[config.mk]
export PLATFORM = asap7
export DESIGN_NAME = round_robin
export DESIGN_NICKNAME = d
export VERILOG_FILES = /design/src/rtl/rr_pkg.sv /design/src/rtl/rr_priority_pick.sv /design/src/rtl/round_robin.sv
export SDC_FILE = /design/constraint.sdc
export NUM_CORES = 1
export LEC_CHECK = 0
export ABC_AREA = 1
export BUFFER_PORTS_ARGS = -buffer_cell BUFx4_ASAP7_75t_R
export CORE_MARGIN = 1
export CORE_UTILIZATION = 57
export CORNER = BC
export CTS_CLUSTER_DIAMETER = 50
export CTS_CLUSTER_SIZE = 24
export DETAILED_ROUTE_END_ITERATION = 8
export PLACE_DENSITY = 0.81
export SYNTH_ARGS = -nofsm -noshare
export SYNTH_HDL_FRONTEND = slang
export SYNTH_HIERARCHICAL = 1
export SYNTH_MINIMUM_KEEP_SIZE = 0
export SYNTH_SLANG_ARGS = --single-unit
[constraint.sdc]
# times in ps, capacitances in fF
create_clock -name clk -period 480 [get_ports clk]
set_input_delay 48 -clock clk [delete_from_list [all_inputs] [get_ports clk]]
set_output_delay 48 -clock clk [all_outputs]
set_load 0.5 [all_outputs]
[src/rtl/rr_pkg.sv]
// Shared definitions for the round-robin arbiter: sizing constants and
// vector helpers, all working on a 32-bit carrier with a runtime width.
package rr_pkg;
  localparam int RR_N_DEFAULT = 4;
  localparam int RR_MAX_N     = 32;
  localparam int RR_IDX_W     = 5;

  typedef logic [RR_MAX_N-1:0] rr_vec_t;
  typedef logic [RR_IDX_W-1:0] rr_idx_t;

  // Index of the set bit in a one-hot vector; zero when no bit is set.
  function automatic rr_idx_t onehot_to_idx(input rr_vec_t v);
    rr_idx_t idx;
    idx = '0;
    for (int i = 0; i < RR_MAX_N; i++)
      if (v[i]) idx = idx | RR_IDX_W'(i);
    return idx;
  endfunction

  // Rotate the low w bits of v right by sh (sh < w); bits above w read as 0.
  function automatic rr_vec_t rotate_right(input rr_vec_t v, input int unsigned sh,
                                           input int unsigned w);
    rr_vec_t r;
    rr_idx_t src;
    r = '0;
    for (int unsigned i = 0; i < RR_MAX_N; i++) begin
      src = RR_IDX_W'((i + sh) % w);
      if (i < w) r[i] = v[src];
    end
    return r;
  endfunction

  function automatic rr_vec_t rotate_left(input rr_vec_t v, input int unsigned sh,
                                          input int unsigned w);
    rr_vec_t r;
    rr_idx_t src;
    r = '0;
    for (int unsigned i = 0; i < RR_MAX_N; i++) begin
      src = RR_IDX_W'((i + w - sh) % w);
      if (i < w) r[i] = v[src];
    end
    return r;
  endfunction
endpackage

[src/rtl/rr_priority_pick.sv]
// Combinational rotating first-one finder: the requester at index ptr has
// highest priority, then ptr+1, wrapping modulo N.
module rr_priority_pick
  import rr_pkg::*;
#(
  parameter int N     = RR_N_DEFAULT,
  parameter int PTR_W = $clog2(N)
) (
  input  logic [N-1:0]     req,
  input  logic [PTR_W-1:0] ptr,
  output logic [N-1:0]     pick
);
  logic [N-1:0] rot;
  logic [N-1:0] low;

  always_comb begin
    rot  = N'(rotate_right(rr_vec_t'(req), 32'(ptr), N));
    // Two's-complement isolation keeps only the lowest set bit, so pick is one-hot or zero.
    low  = rot & (~rot + N'(1));
    pick = N'(rotate_left(rr_vec_t'(low), 32'(ptr), N));
  end
endmodule

[src/rtl/round_robin.sv]
// Round-robin arbiter: registered one-hot grant, re-arbitrated every cycle,
// the winner drops to lowest priority on the following cycle.
module round_robin
  import rr_pkg::*;
#(
  parameter int N     = RR_N_DEFAULT,
  parameter int PTR_W = $clog2(N)
) (
  input  logic         clk,
  input  logic         rst,
  input  logic [N-1:0] req,
  output logic [N-1:0] grant
);
  logic [PTR_W-1:0] ptr;
  logic [PTR_W-1:0] ptr_next;
  logic [N-1:0]     pick;
  rr_idx_t          win;

  rr_priority_pick #(.N(N), .PTR_W(PTR_W)) u_pick (
    .req  (req),
    .ptr  (ptr),
    .pick (pick)
  );

  always_comb begin
    win = onehot_to_idx(rr_vec_t'(pick));
    if (win == RR_IDX_W'(N - 1)) ptr_next = '0;
    else                         ptr_next = PTR_W'(win + RR_IDX_W'(1));
  end

  always_ff @(posedge clk or negedge rst) begin
    if (!rst) begin
      grant <= '0;
      ptr   <= '0;
    end else if (|req) begin
      grant <= pick;
      ptr   <= ptr_next;
    end else begin
      // Idle cycle: drop the grant but keep the rotation position.
      grant <= '0;
    end
  end
endmodule

### Word level (Yosys, flattened, before mapping)

Index checks and enable logic that the tools add are counted.

* $add $sub $neg: 9
* $lt $le $gt $ge: 8
* reduce and logical (&&, ||, !) cells: 1
* multiplexer cells: 21
* equal/unequal tests: 1
* bitwise logic cells: 2

Operators by type and width (count)
* 2-bit by 6-bit less-than comparator with 1-bit output, second input constant: 8
* 1-bit binary-select mux with 2-bit select: 8
* 1-bit 2-to-1 mux: 9
* 2-bit 2-to-1 mux: 3
* 2-bit adder, first input constant: 2
* 4-bit by 1-bit adder with 4-bit output, second input constant: 1
* 4-bit bitwise AND: 1
* 4-bit 2-to-1 mux: 1
* 4-bit inverter: 1
* 4-bit OR reduction: 1
* 1-bit by 2-bit subtractor with 2-bit output, first input constant: 2
* 2-bit subtractor, first input constant: 2
* 1-bit by 2-bit adder with 2-bit output, first input constant: 1
* 2-bit by 1-bit adder with 2-bit output, second input constant: 1
* 2-bit equality test, second input constant: 1

* bits in registers: 6

### Depth between registers and ports, before layout

Gate-level depths: netlist of the first run.

* depth in word-level cells: 13
* gate-level depth with buffers: 13
* mapped depth without buffers: 13

### Hierarchy

The synthesis of the first run kept the hierarchy.

Modules (own cells, without submodules)
* rr_priority_pick: cells each 52, area each 5.322 µm², times used 1
* round_robin: cells each 31, area each 4.461 µm², times used 1

### Least setup slack after synthesis of the first run

No wires, ideal clock.

* path type: register to register
* from: register ptr[0]
* to: register ptr[1]
* buffers on the path: 1
* stages on the path, launching flop included: 12
* arrival: 213.3 ps
* setup slack: 251.7 ps
* data required time: 465.0 ps
* setup time: 15.0 ps
* path through: DFFASRHQNx1 > INVx2 > BUFx12f > XOR2x2 > AOI21x1 > OAI21x1 > OAI21x1 > NAND2x1 > AOI21x1 > XOR2x2 > NAND2x1 > OAI21x1

RTL lines
* start: declaration: RTL line round_robin.sv:14 `logic [PTR_W-1:0] ptr;`
* start signal: assignment: RTL line round_robin.sv:37 `ptr <= ptr_next;`
* 1-bit by 2-bit adder with 2-bit output / 2-bit adder (equally long branches): RTL line rr_pkg.sv:27 `src = RR_IDX_W'((i + sh) % w);`
* 1-bit binary-select mux with 2-bit select: RTL line rr_pkg.sv:28 `if (i < w) r[i] = v[src];`
* 1-bit 2-to-1 mux (not written as such): RTL line rr_pkg.sv:28
* 4-bit inverter: RTL line rr_priority_pick.sv:19 `low = rot & (~rot + N'(1));`
* 4-bit by 1-bit adder with 4-bit output: RTL line rr_priority_pick.sv:19
* 4-bit bitwise AND: RTL line rr_priority_pick.sv:19
* 1-bit binary-select mux with 2-bit select (*): RTL line rr_pkg.sv:40 `if (i < w) r[i] = v[src];`
* 1-bit 2-to-1 mux (not written as such) (*): RTL line rr_pkg.sv:40
* net pick[2]: RTL line round_robin.sv:16 `logic [N-1:0] pick;`
* 2-bit 2-to-1 mux (*) (2 in series): RTL line rr_pkg.sv:16 `if (v[i]) idx = idx | RR_IDX_W'(i);`
* 2-bit by 1-bit adder with 2-bit output / 2-bit equality test (equally long branches): RTL line round_robin.sv:28, round_robin.sv:27
* 2-bit 2-to-1 mux (*): RTL line round_robin.sv:27 `if (win == RR_IDX_W'(N - 1)) ptr_next = '0;`

Mark *: on every way through the listed nets, which the timed path passes. The rest lies on a longest branch. The select of a mux whose other input is x is not followed.
A chain may end at the register's enable or synchronous reset.

### Final worst setup path of the first run

Ends and elaborated chain as after synthesis.

==> results of run 1 <==
[flip-flops by register name (all words and copies together), names as in the netlist]
register and cells:
grant 4, ptr 2
[stage by stage]
stage          setup slack [ps]  instance area, sq um  util [%]
2_1_floorplan               252                  10.0         -
6_report                    221                  11.6      69.8
3_5_place_dp                224                  11.4      68.5
5_1_grt                     210                  11.6      69.8
4_1_cts                     223                  11.6      69.8
3_3_place_gp                227                  11.4      68.5
[final cells by class]
class,count,share of cell area (%)
tap,30,7.54
clock buffer,3,1.88
timing repair buffer,9,7.91
inverter,15,6.03
tie,6,2.26
multi-input combinational,59,54.8
sequential,6,19.6
[cells in the final DEF, fill, tap and decap left out]
| cell | n |
|---|---|
| NAND2x1 | 17 |
| INVx1 | 12 |
| AOI21x1 | 12 |
| NOR2x1 | 10 |
| OAI21x1 | 10 |
| BUFx4 | 9 |
| DFFASRHQNx1 | 6 |
| TIEHIx1 | 6 |
| INVx2 | 3 |
| BUFx2 | 3 |
| NOR2x2 | 2 |
| NAND3x1 | 2 |
| XOR2x2 | 2 |
| OR2x2 | 2 |
| AND2x4 | 1 |
| XNOR2x1 | 1 |
[cell families after synthesis]
family / count (synthesis) / share of synthesized area (%)
and+or+nand+nor: 34 / 33.7
AOI/OAI and AO/OA: 22 / 26.2
buffers and inverters: 17 / 11.3
DFF: 6 / 23.2
xor gates and xnor gates: 3 / 5.07
other: 1 / 0.447
[worst max path at each step]
stage                    endpoint  slack [ps]  cells past startpoint
4_1_cts        ptr[1]$_DFFE_PN0P_         223                     13
2_1_floorplan  ptr[1]$_DFFE_PN0P_         252                     11
5_1_grt        ptr[1]$_DFFE_PN0P_         210                     12
6_report       ptr[1]$_DFFE_PN0P_         221                     12
3_5_place_dp   ptr[1]$_DFFE_PN0P_         224                     13
3_3_place_gp   ptr[1]$_DFFE_PN0P_         227                     12
[power by group through the flow]
stage | logic (mW) | registers (mW) | clock network (mW)
2_1_floorplan | 0.197 | 0.0384 | 0
3_3_place_gp | 0.210 | 0.0384 | 0
3_5_place_dp | 0.212 | 0.0387 | 0
4_1_cts | 0.213 | 0.0385 | 0.0146
5_1_grt | 0.223 | 0.0388 | 0.0154
6_report | 0.213 | 0.0384 | 0.0146
[metal layers]
| metal | global-route usage, % | wire [um] | vias to the layer above |
|---|---|---|---|
| M6 | 0 | 0 | 0 |
| M1 | - | - | 277 |
| M3 | 11.5 | 77 | 33 |
| M2 | 12.6 | 53 | 368 |
| M4 | 2.13 | 13 | 8 |
| M7 | 0 | 0 | - |
| M5 | 1.21 | 3 | 0 |
[worst max-delay path, stage by stage (launching register included)]
cell         delay (ps)
DFFASRHQNx1          41
INVx2                28
INVx2                22
NAND2x1              18
AOI21x1              10
NOR2x1               16
OAI21x1              21
OAI21x1              15
NAND2x1              12
AOI21x1              14
XOR2x2               28
NAND2x1               7
OAI21x1               9
==> impl_metrics.py, run 1 <==
metrics = {
    "die": {
        "start_util_pct": 58.9,
        "io_pins": 10,
        "dieHeight_um": 6.14,
        "dieWidth_um": 6.14,
        "die_area_sq_um": 37.7,
        "fp.coreArea_sq_um": 16.6,
        "std_cell_rows": 15,
    },
    "clock_network": {
        "clock_sinks": 6,
        "cts_buffers": 3,
        "clk_path_buf_depth": 2,
        "post-cts-setup-buffer-count": 0,
        "cts.repair.resized": 0,
        "cts-root-buf": "BUFx2",
        "clkLatencyLatePin_ps": 26,
        "cts_tree": "built",
        "clk_pin_slew_ps": 9,
        "cts_max_level": 1,
        "cts_hold_buffers": 0,
    },
    "yosys": {
        "synthesis.instances": 83,
        "yosysMostFrequentCell": "NAND2x1",
        "synth_area_sq_um": 9.78,
        "synth_top_area_share_pct": 23.2,
        "synth_common_cells": "NAND2x1 (17), AOI21x1 (12), INVx1 (12), NOR2x1 (10), OAI21x1 (10)",
        "yosys.area.top_type": "DFFASRHQNx1",
        "synthFlopType": "DFFASRHQNx1",
        "yosysSeqAreaShare_pct": 23.2,
        "syn_avg_cell_area_sq_um": 0.118,
        "synth_area_leaders": "DFFASRHQNx1 (23%), NAND2x1 (15%), AOI21x1 (14%)",
        "ys.warnings.count": 33,
        "synth-seq-cells": 6,
        "synthArstFlopShare_pct": 100,
        "ys_types": 16,
    },
    "placement": {
        "io_buffer_count": 9,
        "dp_hpwl_um": 127,
        "place.gp.congestion": 0.477,
        "post-place-cells": 125,
    },
    "routing": {
        "post_drt_wl_per_cell_um": 1.16,
        "routed_via_density": 5.36,
        "post-route-drc-count": 0,
        "antenna_left": 0,
        "drtIter0Drc": 18,
        "finalWirelength_um": 148,
        "vias": 686,
        "drtPass1Iterations": 2,
    },
    "power_and_ir_drop": {
        "p_comb_share_pct": 80.1,
        "swShare_pct": 53.2,
        "p_sw_uw": 141,
        "clockPowerShare_pct": 5.5,
        "peakVddDrop_v": 0.00544,
        "power.internal_uw": 124,
        "p_leak_nw": 5.83,
        "p_per_area_nw_per_um2": 22900,
        "p_seq_share_pct": 14.4,
        "power_uw": 265,
    },
    "cells_and_area": {
        "diodes": 0,
        "ff_latch_area_sq_um": 2.27,
        "layout-drive-gt1-share_pct": 22.4,
        "nets": 106,
        "finalNonFillerCells": 128,
        "area_delta_synth_final_pct": 18.6,
        "nFillCells": 101,
        "multiInputGateArea_sq_um": 6.36,
    },
    "timing": {
        "final_hold_viol_count": 0,
        "post-route-period-util_pct": 53.9,
        "fin_skew_ps": 1.15,
        "setup_violations": 0,
        "min_period_ps": 259,
        "slew_viol_final": 0,
        "fmax_mhz": 3860,
        "worstMarginPinSlew_ps": 58.7,
        "hold_ws_ps": 19.5,
        "max-slew-margin-rel_pct": 81.7,
        "tns_ps": 0,
        "rsz0062_at_grt": "false",
    },
    "setup_path": {
        "cp_max_fo": 14,
        "start_kind": "flip-flop",
        "critPathKind": "flip-flop to flip-flop",
        "r2r_start": "ptr[0]$_DFFE_PN0P_",
        "worstRegToRegCells": 12,
        "arrival_ps": 271,
        "reg2reg_setup_slack_ps": 221,
        "end_kind": "flip-flop",
        "reg2reg_to": "ptr[1]$_DFFE_PN0P_",
        "critPathRequiredTime_ps": 492,
        "crit_path_start": "ptr[0]$_DFFE_PN0P_",
    },
    "global_route": {
        "grt_usage_pct": 5.65,
        "grt_pass1_wl_um": 265,
        "grt_max_degree": 15,
        "grt_pass1_vias": 653,
        "grt_overflow_total": 0,
    },
    "run": {
        "max_cap_viol_count": 0,
    },
    "min_path": {
        "hold_class": "input port to async pin",
    },
    "outcome": {
        "outcome": "finished, final reports clean",
    },
}
(Power assumes the default switching activity.)
==> inputs of run 2 (changes only) <==
--- a/config.mk
+++ b/config.mk
@@ -8,12 +8,12 @@
 export ABC_AREA = 1
 export BUFFER_PORTS_ARGS = -buffer_cell BUFx4_ASAP7_75t_R
 export CORE_MARGIN = 1
-export CORE_UTILIZATION = 57
+export CORE_UTILIZATION = 56
 export CORNER = BC
 export CTS_CLUSTER_DIAMETER = 50
 export CTS_CLUSTER_SIZE = 24
 export DETAILED_ROUTE_END_ITERATION = 8
-export PLACE_DENSITY = 0.81
+export PLACE_DENSITY = 0.8
 export SYNTH_ARGS = -nofsm -noshare
 export SYNTH_HDL_FRONTEND = slang
 export SYNTH_HIERARCHICAL = 1
==> constraint.sdc (replaced) <==
# times in ps, capacitances in fF
create_clock -name clk -period 260 [get_ports clk]
set_input_delay 26 -clock clk [delete_from_list [all_inputs] [get_ports clk]]
set_output_delay 26 -clock clk [all_outputs]
set_load 0.5 [all_outputs]
==> run 2 against run 1 <==
Global-route usage increased by 0.090 points. Sequential cell count unchanged. Count of clock-buffer cells in the layout unchanged. Critical path depth stayed put. Clock skew down 0.24 ps. Non-clock buffer count increased by 3. Combinational power increased by 87%. Sequential share of layout area fell by 0.41 points. Utilization grew 1.5 points. Total power rose by 87%. Maximum frequency increased by 6.3%.
==> impl_metrics.py, run 2 (same netlist as run 1, synthesis figures left out) <==
metrics = {
    "outcome": {
        "outcome": "finished, final reports clean",
    },
    "routing": {
        "finalWirelength_um": 146,
        "vias": 688,
        "antenna_left": 0,
        "drtPass1Iterations": 2,
        "post-route-drc-count": 0,
        "post_drt_wl_per_cell_um": 1.11,
        "wl_m3_um": 75,
        "drtIter0Drc": 2,
        "wl_m2_um": 52,
        "routed_via_density": 5.25,
        "route.m4.wl_um": 9,
    },
    "cells_and_area": {
        "most-common-layout-cells": "NAND2x1 (17), INVx1 (12), AOI21x1 (12), NOR2x1 (10), OAI21x1 (10)",
        "diodes": 0,
        "layout-drive-gt1-share_pct": 24.8,
        "regMostFlops": "grant",
        "nFillCells": 111,
        "nets": 109,
        "largest_reg_flops": 4,
        "area_delta_synth_final_pct": 21.2,
        "final_common_cell": "NAND2x1",
        "reg_top3": "grant: 4 flops, ptr: 2 flops",
    },
    "setup_path": {
        "critPathKind": "flip-flop to flip-flop",
        "reg2reg_to": "ptr[1]$_DFFE_PN0P_",
        "worstRegToRegCells": 12,
        "end_kind": "flip-flop",
        "critPathRequiredTime_ps": 273,
        "reg2reg_setup_slack_ps": 17,
        "cp_max_fo": 11,
        "r2r_start": "ptr[0]$_DFFE_PN0P_",
        "start_kind": "flip-flop",
        "arrival_ps": 256,
    },
    "power_and_ir_drop": {
        "p_leak_nw": 6.02,
        "peakVddDrop_v": 0.0118,
        "p_per_area_nw_per_um2": 41900,
    },
    "global_route": {
        "grt_overflow_total": 0,
        "grt_pass1_vias": 629,
        "grt_pass1_wl_um": 257,
        "grt_max_degree": 12,
        "grt_usage_pct": 5.74,
    },
    "placement": {
        "io_buffer_count": 9,
        "dp_hpwl_um": 127,
        "place.gp.congestion": 0.464,
    },
    "die": {
        "io_pins": 10,
        "fp.coreArea_sq_um": 16.6,
        "start_util_pct": 58.9,
        "die_area_sq_um": 38.2,
        "std_cell_rows": 15,
        "dieHeight_um": 6.18,
        "dieWidth_um": 6.18,
    },
    "timing": {
        "tns_ps": 0,
        "min_period_ps": 243,
        "final_hold_viol_count": 0,
        "fmax_mhz": 4110,
        "fin_skew_ps": 0.906,
        "setup_violations": 0,
        "post-route-period-util_pct": 93.6,
        "rsz0062_at_grt": "false",
        "worstMarginPinSlew_ps": 50.2,
        "slew_viol_final": 0,
        "hold_ws_ps": 8.89,
        "max-slew-margin-rel_pct": 84.3,
    },
    "clock_network": {
        "cts-root-buf": "BUFx2",
        "cts_buffers": 3,
        "cts_max_level": 1,
        "cts.repair.resized": 0,
        "clk_pin_slew_ps": 9,
        "cts_tree": "built",
        "clock_sinks": 6,
        "clkLatencyLatePin_ps": 26,
        "clk_path_buf_depth": 2,
    },
    "run": {
        "max_cap_viol_count": 0,
    },
    "min_path": {
        "hold_class": "input port to async pin",
    },
}
## run 2: changes by cell type in the layout (fill, tap and decap cells not counted)
cell   previous run  this run
BUFx2             3         4
BUFx3             0         2
## run 2: critical path, cell delays in order (launching register included)
cell and delay (ps):
DFFASRHQNx1 41, INVx2 24, INVx2 14, NAND2x1 15, AOI21x1 10, NOR2x1 17, OAI21x1 21, OAI21x1 15
NAND2x1 12, AOI21x1 13, XOR2x2 28, NAND2x1 7, OAI21x1 9
## run 2: what timing repair did
action,4_1_cts,5_1_grt
hold buffers,1,0
hold endpoints to repair,6,0
setup buffers,0,0
## run 2: worst max path at each step
stage | start | end | slack [ps] | cells after the start
2_1_floorplan | ptr[0]$_DFFE_PN0P_ | ptr[1]$_DFFE_PN0P_ | 32 | 11
3_3_place_gp | ptr[0]$_DFFE_PN0P_ | ptr[1]$_DFFE_PN0P_ | 22 | 12
3_5_place_dp | ptr[0]$_DFFE_PN0P_ | ptr[1]$_DFFE_PN0P_ | 19 | 12
4_1_cts | ptr[0]$_DFFE_PN0P_ | ptr[1]$_DFFE_PN0P_ | 18 | 12
5_1_grt | ptr[0]$_DFFE_PN0P_ | ptr[1]$_DFFE_PN0P_ | 7 | 12
6_report | ptr[0]$_DFFE_PN0P_ | ptr[1]$_DFFE_PN0P_ | 17 | 12
## run 2: cell type report
class,count,area [sq um],area share [%]
multi-input combinational,59,6.36,53.6
sequential,6,2.27,19.2
timing repair buffer,12,1.17,9.84
tap,30,0.875,7.38
inverter,15,0.700,5.90
tie,6,0.262,2.21
clock buffer,3,0.219,1.85
## run 2: metal layers
layer	vias up	global-route usage [%]	part of all wire [%]
M4	11	2.22	6.2
M1	283	-	-
M3	27	11.4	51
M6	0	0	0
M5	0	3.00	5.5
M7	-	0	0
M2	367	11.5	36
## run 2: stage by stage
step / area (sq um) / util [%] / worst slack [ps] / power (mW) / std cells
after CTS: 11.9 / 71.3 / 18.3 / 0.499 / 131
final: 11.9 / 71.3 / 16.6 / 0.497 / 131
after global routing: 11.9 / 71.3 / 7.20 / 0.520 / 131
after global placement: 11.6 / 69.6 / 22.0 / 0.465 / 127
after floorplan: 10.0 / - / 31.7 / 0.434 / 88
after detailed placement: 11.6 / 69.6 / 19.4 / 0.471 / 127
## run 2: power by group
part | internal [mW] | switching (mW) | total [mW]
Sequential | 0.0645 | 0.00596 | 0.0704
Clock | 0.0153 | 0.0117 | 0.0270
Combinational | 0.156 | 0.243 | 0.399
Total | 0.235 | 0.261 | 0.497
==> inputs of run 3 (changes only) <==
==> config.mk (replaced) <==
export PLATFORM = asap7
export DESIGN_NAME = round_robin
export DESIGN_NICKNAME = d
export VERILOG_FILES = /design/src/rtl/rr_pkg.sv /design/src/rtl/rr_priority_pick.sv /design/src/rtl/round_robin.sv
export SDC_FILE = /design/constraint.sdc
export NUM_CORES = 1
export LEC_CHECK = 0
export ABC_AREA = 0
export BUFFER_PORTS_ARGS = -buffer_cell BUFx4_ASAP7_75t_R
export CORE_AREA = 1 1 5.1 5.3
export CORNER = BC
export CTS_CLUSTER_DIAMETER = 50
export CTS_CLUSTER_SIZE = 24
export DETAILED_ROUTE_END_ITERATION = 8
export DIE_AREA = 0 0 6.1 6.3
export PLACE_DENSITY = 0.58
export SYNTH_ARGS = -nofsm -noshare
export SYNTH_HDL_FRONTEND = slang
export SYNTH_SLANG_ARGS = --single-unit
==> run 3 against run 2 <==
Total power is 67% lower. Global-route usage decreased by 2.6 points. Hold slack worse by 0.50 ps. Area after synthesis down 42%. Critical path type unchanged. Largest cell class unchanged.
==> impl_metrics.py, run 3 <==
metrics = {
    "global_route": {
        "grt_usage_pct": 3.10,
        "grt_pass1_vias": 359,
        "grt_pass1_wl_um": 143,
        "grt_max_degree": 11,
        "grt_overflow_total": 0,
    },
    "setup_path": {
        "reg2reg_setup_slack_ps": 127,
        "end_kind": "flip-flop",
        "r2r_start": "ptr[0]$_DFFE_PN0P_",
        "critPathKind": "flip-flop to flip-flop",
        "cp_max_fo": 10,
        "critPathRequiredTime_ps": 272,
        "arrival_ps": 146,
        "reg2reg_to": "grant[2]$_DFF_PN0_",
        "worstRegToRegCells": 3,
        "start_kind": "flip-flop",
    },
    "yosys": {
        "ys.warnings.count": 1,
        "yosys.area.top_type": "DFFASRHQNx1",
        "synth_top_area_share_pct": 40.0,
        "syn_avg_cell_area_sq_um": 0.135,
        "yosysMostFrequentCell": "INVx1",
        "yosysSeqAreaShare_pct": 40.0,
        "synth_comb_area_leader": "compound AO/OA/AOI/OAI gates",
        "synthesis.instances": 42,
        "synthXorXnorAreaFrac_pct": 0,
        "ys_types": 19,
        "synth_area_sq_um": 5.69,
        "synth_area_leaders": "DFFASRHQNx1 (40%), AO21x1 (9.2%), BUFx6f (7.7%)",
        "yosys.area_share.simple_pct": 14.9,
        "synth_common_cells": "INVx1 (7), AO21x1 (6), DFFASRHQNx1 (6), BUFx6f (3)",
        "synth-seq-cells": 6,
        "synthFlopType": "DFFASRHQNx1",
        "synthArstFlopShare_pct": 100,
        "synthAdderAreaFrac_pct": 0,
        "synth_compound_area_share_pct": 27.2,
    },
    "cells_and_area": {
        "nFillCells": 99,
        "final_core_util_pct": 45.3,
        "final_common_cell": "BUFx4",
        "nets": 64,
        "layout-drive-gt1-share_pct": 37.5,
        "most-common-layout-cells": "BUFx4 (9), INVx1 (7), AO21x1 (6), DFFASRHQNx1 (6), TIEHIx1 (6)",
        "multiInputGateArea_sq_um": 2.39,
        "ff_latch_area_sq_um": 2.27,
        "area_delta_synth_final_pct": 30.8,
        "largest_reg_flops": 4,
        "reg_top3": "grant: 4 flops, ptr: 2 flops",
        "regMostFlops": "grant",
        "diodes": 0,
    },
    "clock_network": {
        "cts-root-buf": "BUFx2",
        "clkLatencyLatePin_ps": 26,
        "clock_sinks": 6,
        "cts_max_level": 1,
        "cts_tree": "built",
        "cts_buffers": 3,
        "cts.repair.resized": 0,
        "clk_path_buf_depth": 2,
        "clk_pin_slew_ps": 9,
    },
    "power_and_ir_drop": {
        "swShare_pct": 34.2,
        "p_per_area_nw_per_um2": 22100,
        "p_leak_nw": 3.23,
        "power.internal_uw": 108,
        "p_seq_share_pct": 42.8,
        "p_comb_share_pct": 40.4,
        "clockPowerShare_pct": 16.8,
        "p_sw_uw": 56.3,
        "peakVddDrop_v": 0.00423,
    },
    "timing": {
        "post-route-period-util_pct": 51.2,
        "worstMarginPinSlew_ps": 56.5,
        "tns_ps": 0,
        "slew_viol_final": 0,
        "max-slew-margin-rel_pct": 82.3,
        "fmax_mhz": 7510,
        "final_hold_viol_count": 0,
        "fin_skew_ps": 1.09,
        "min_period_ps": 133,
        "rsz0062_at_grt": "false",
        "setup_violations": 0,
    },
    "die": {
        "start_util_pct": 34.7,
        "die_area_sq_um": 38.4,
        "dieWidth_um": 6.10,
        "io_pins": 10,
        "std_cell_rows": 15,
        "dieHeight_um": 6.30,
        "fp.coreArea_sq_um": 16.4,
    },
    "routing": {
        "drtIter0Drc": 7,
        "drtPass1Iterations": 2,
        "antenna_left": 0,
        "vias": 394,
        "finalWirelength_um": 83,
        "post_drt_wl_per_cell_um": 0.965,
        "post-route-drc-count": 0,
        "routed_via_density": 4.58,
    },
    "outcome": {
        "outcome": "finished, final reports clean",
    },
    "run": {
        "max_cap_viol_count": 0,
    },
    "min_path": {
        "hold_class": "input port to async pin",
    },
    "placement": {
        "dp_hpwl_um": 64.1,
        "place.gp.congestion": 0.457,
        "io_buffer_count": 9,
    },
}
[run 3: power groups by stage]
stage | clock network (mW) | logic (mW) | registers [mW]
floorplan | 0 | 0.0740 | 0.0565
global placement | 0 | 0.0660 | 0.0713
detailed placement | 0 | 0.0662 | 0.0710
CTS | 0.0280 | 0.0669 | 0.0706
global route | 0.0294 | 0.0698 | 0.0717
finish | 0.0276 | 0.0665 | 0.0705
[run 3: cell families (layout without fill, tap and decap cells)]
kind of cell,count (synthesis),after routing
other,1,6
AO/OA/AOI/OAI,14,14
buffers and inverters,13,22
flip-flops,6,6
AND/OR/NAND/NOR,8,8
[run 3: layout make-up]
type | instances | share of cell area (%)
flip-flops and latches | 6 | 30.6
repair buffers | 10 | 13.3
clock buffers | 3 | 2.94
inverters | 9 | 5.69
well taps | 30 | 11.8
tie cells | 6 | 3.53
multi-input cells | 22 | 32.2
[run 3: worst max path at each step]
stage | startpoint | end
6_report | ptr[0]$_DFFE_PN0P_ | grant[2]$_DFF_PN0_
5_1_grt | ptr[0]$_DFFE_PN0P_ | grant[2]$_DFF_PN0_
4_1_cts | ptr[0]$_DFFE_PN0P_ | grant[2]$_DFF_PN0_
3_5_place_dp | ptr[0]$_DFFE_PN0P_ | grant[2]$_DFF_PN0_
3_3_place_gp | ptr[0]$_DFFE_PN0P_ | grant[2]$_DFF_PN0_
2_1_floorplan | ptr[1]$_DFFE_PN0P_ | grant[3]$_DFF_PN0_
[run 3: routing by layer]
metal	vias to the layer above	track usage (%)	wire length [um]
M7	-	0	0
M6	0	0	0
M5	0	2.61	4
M4	4	2.52	14
M3	21	4.72	34
M2	209	5.86	29
M1	160	-	-
[run 3: critical path, cell delays in order (launching register included)]
cell and delay [ps]:
DFFASRHQNx1 62, NAND2x1 22, AO21x1 16, AO32x1 18
[run 3: what timing repair did]
action / CTS / global route
endpoints found under the setup margin: 0 / 0
hold buffers: 1 / 0
setup buffers: 0 / 0
endpoints found under the hold margin: 6 / 0
[run 3: per-stage QoR]
stage          area, sq um  power, mW  setup slack [ps]  std cells  hold WS, ps
6_report              7.44      0.165               127         86         8.39
3_3_place_gp          7.14      0.137               130         82         28.2
5_1_grt               7.44      0.171               123         86         7.59
4_1_cts               7.44      0.165               127         86         8.52
3_5_place_dp          7.14      0.137               130         82         28.3
2_1_floorplan         5.90      0.131               145         47         9.10
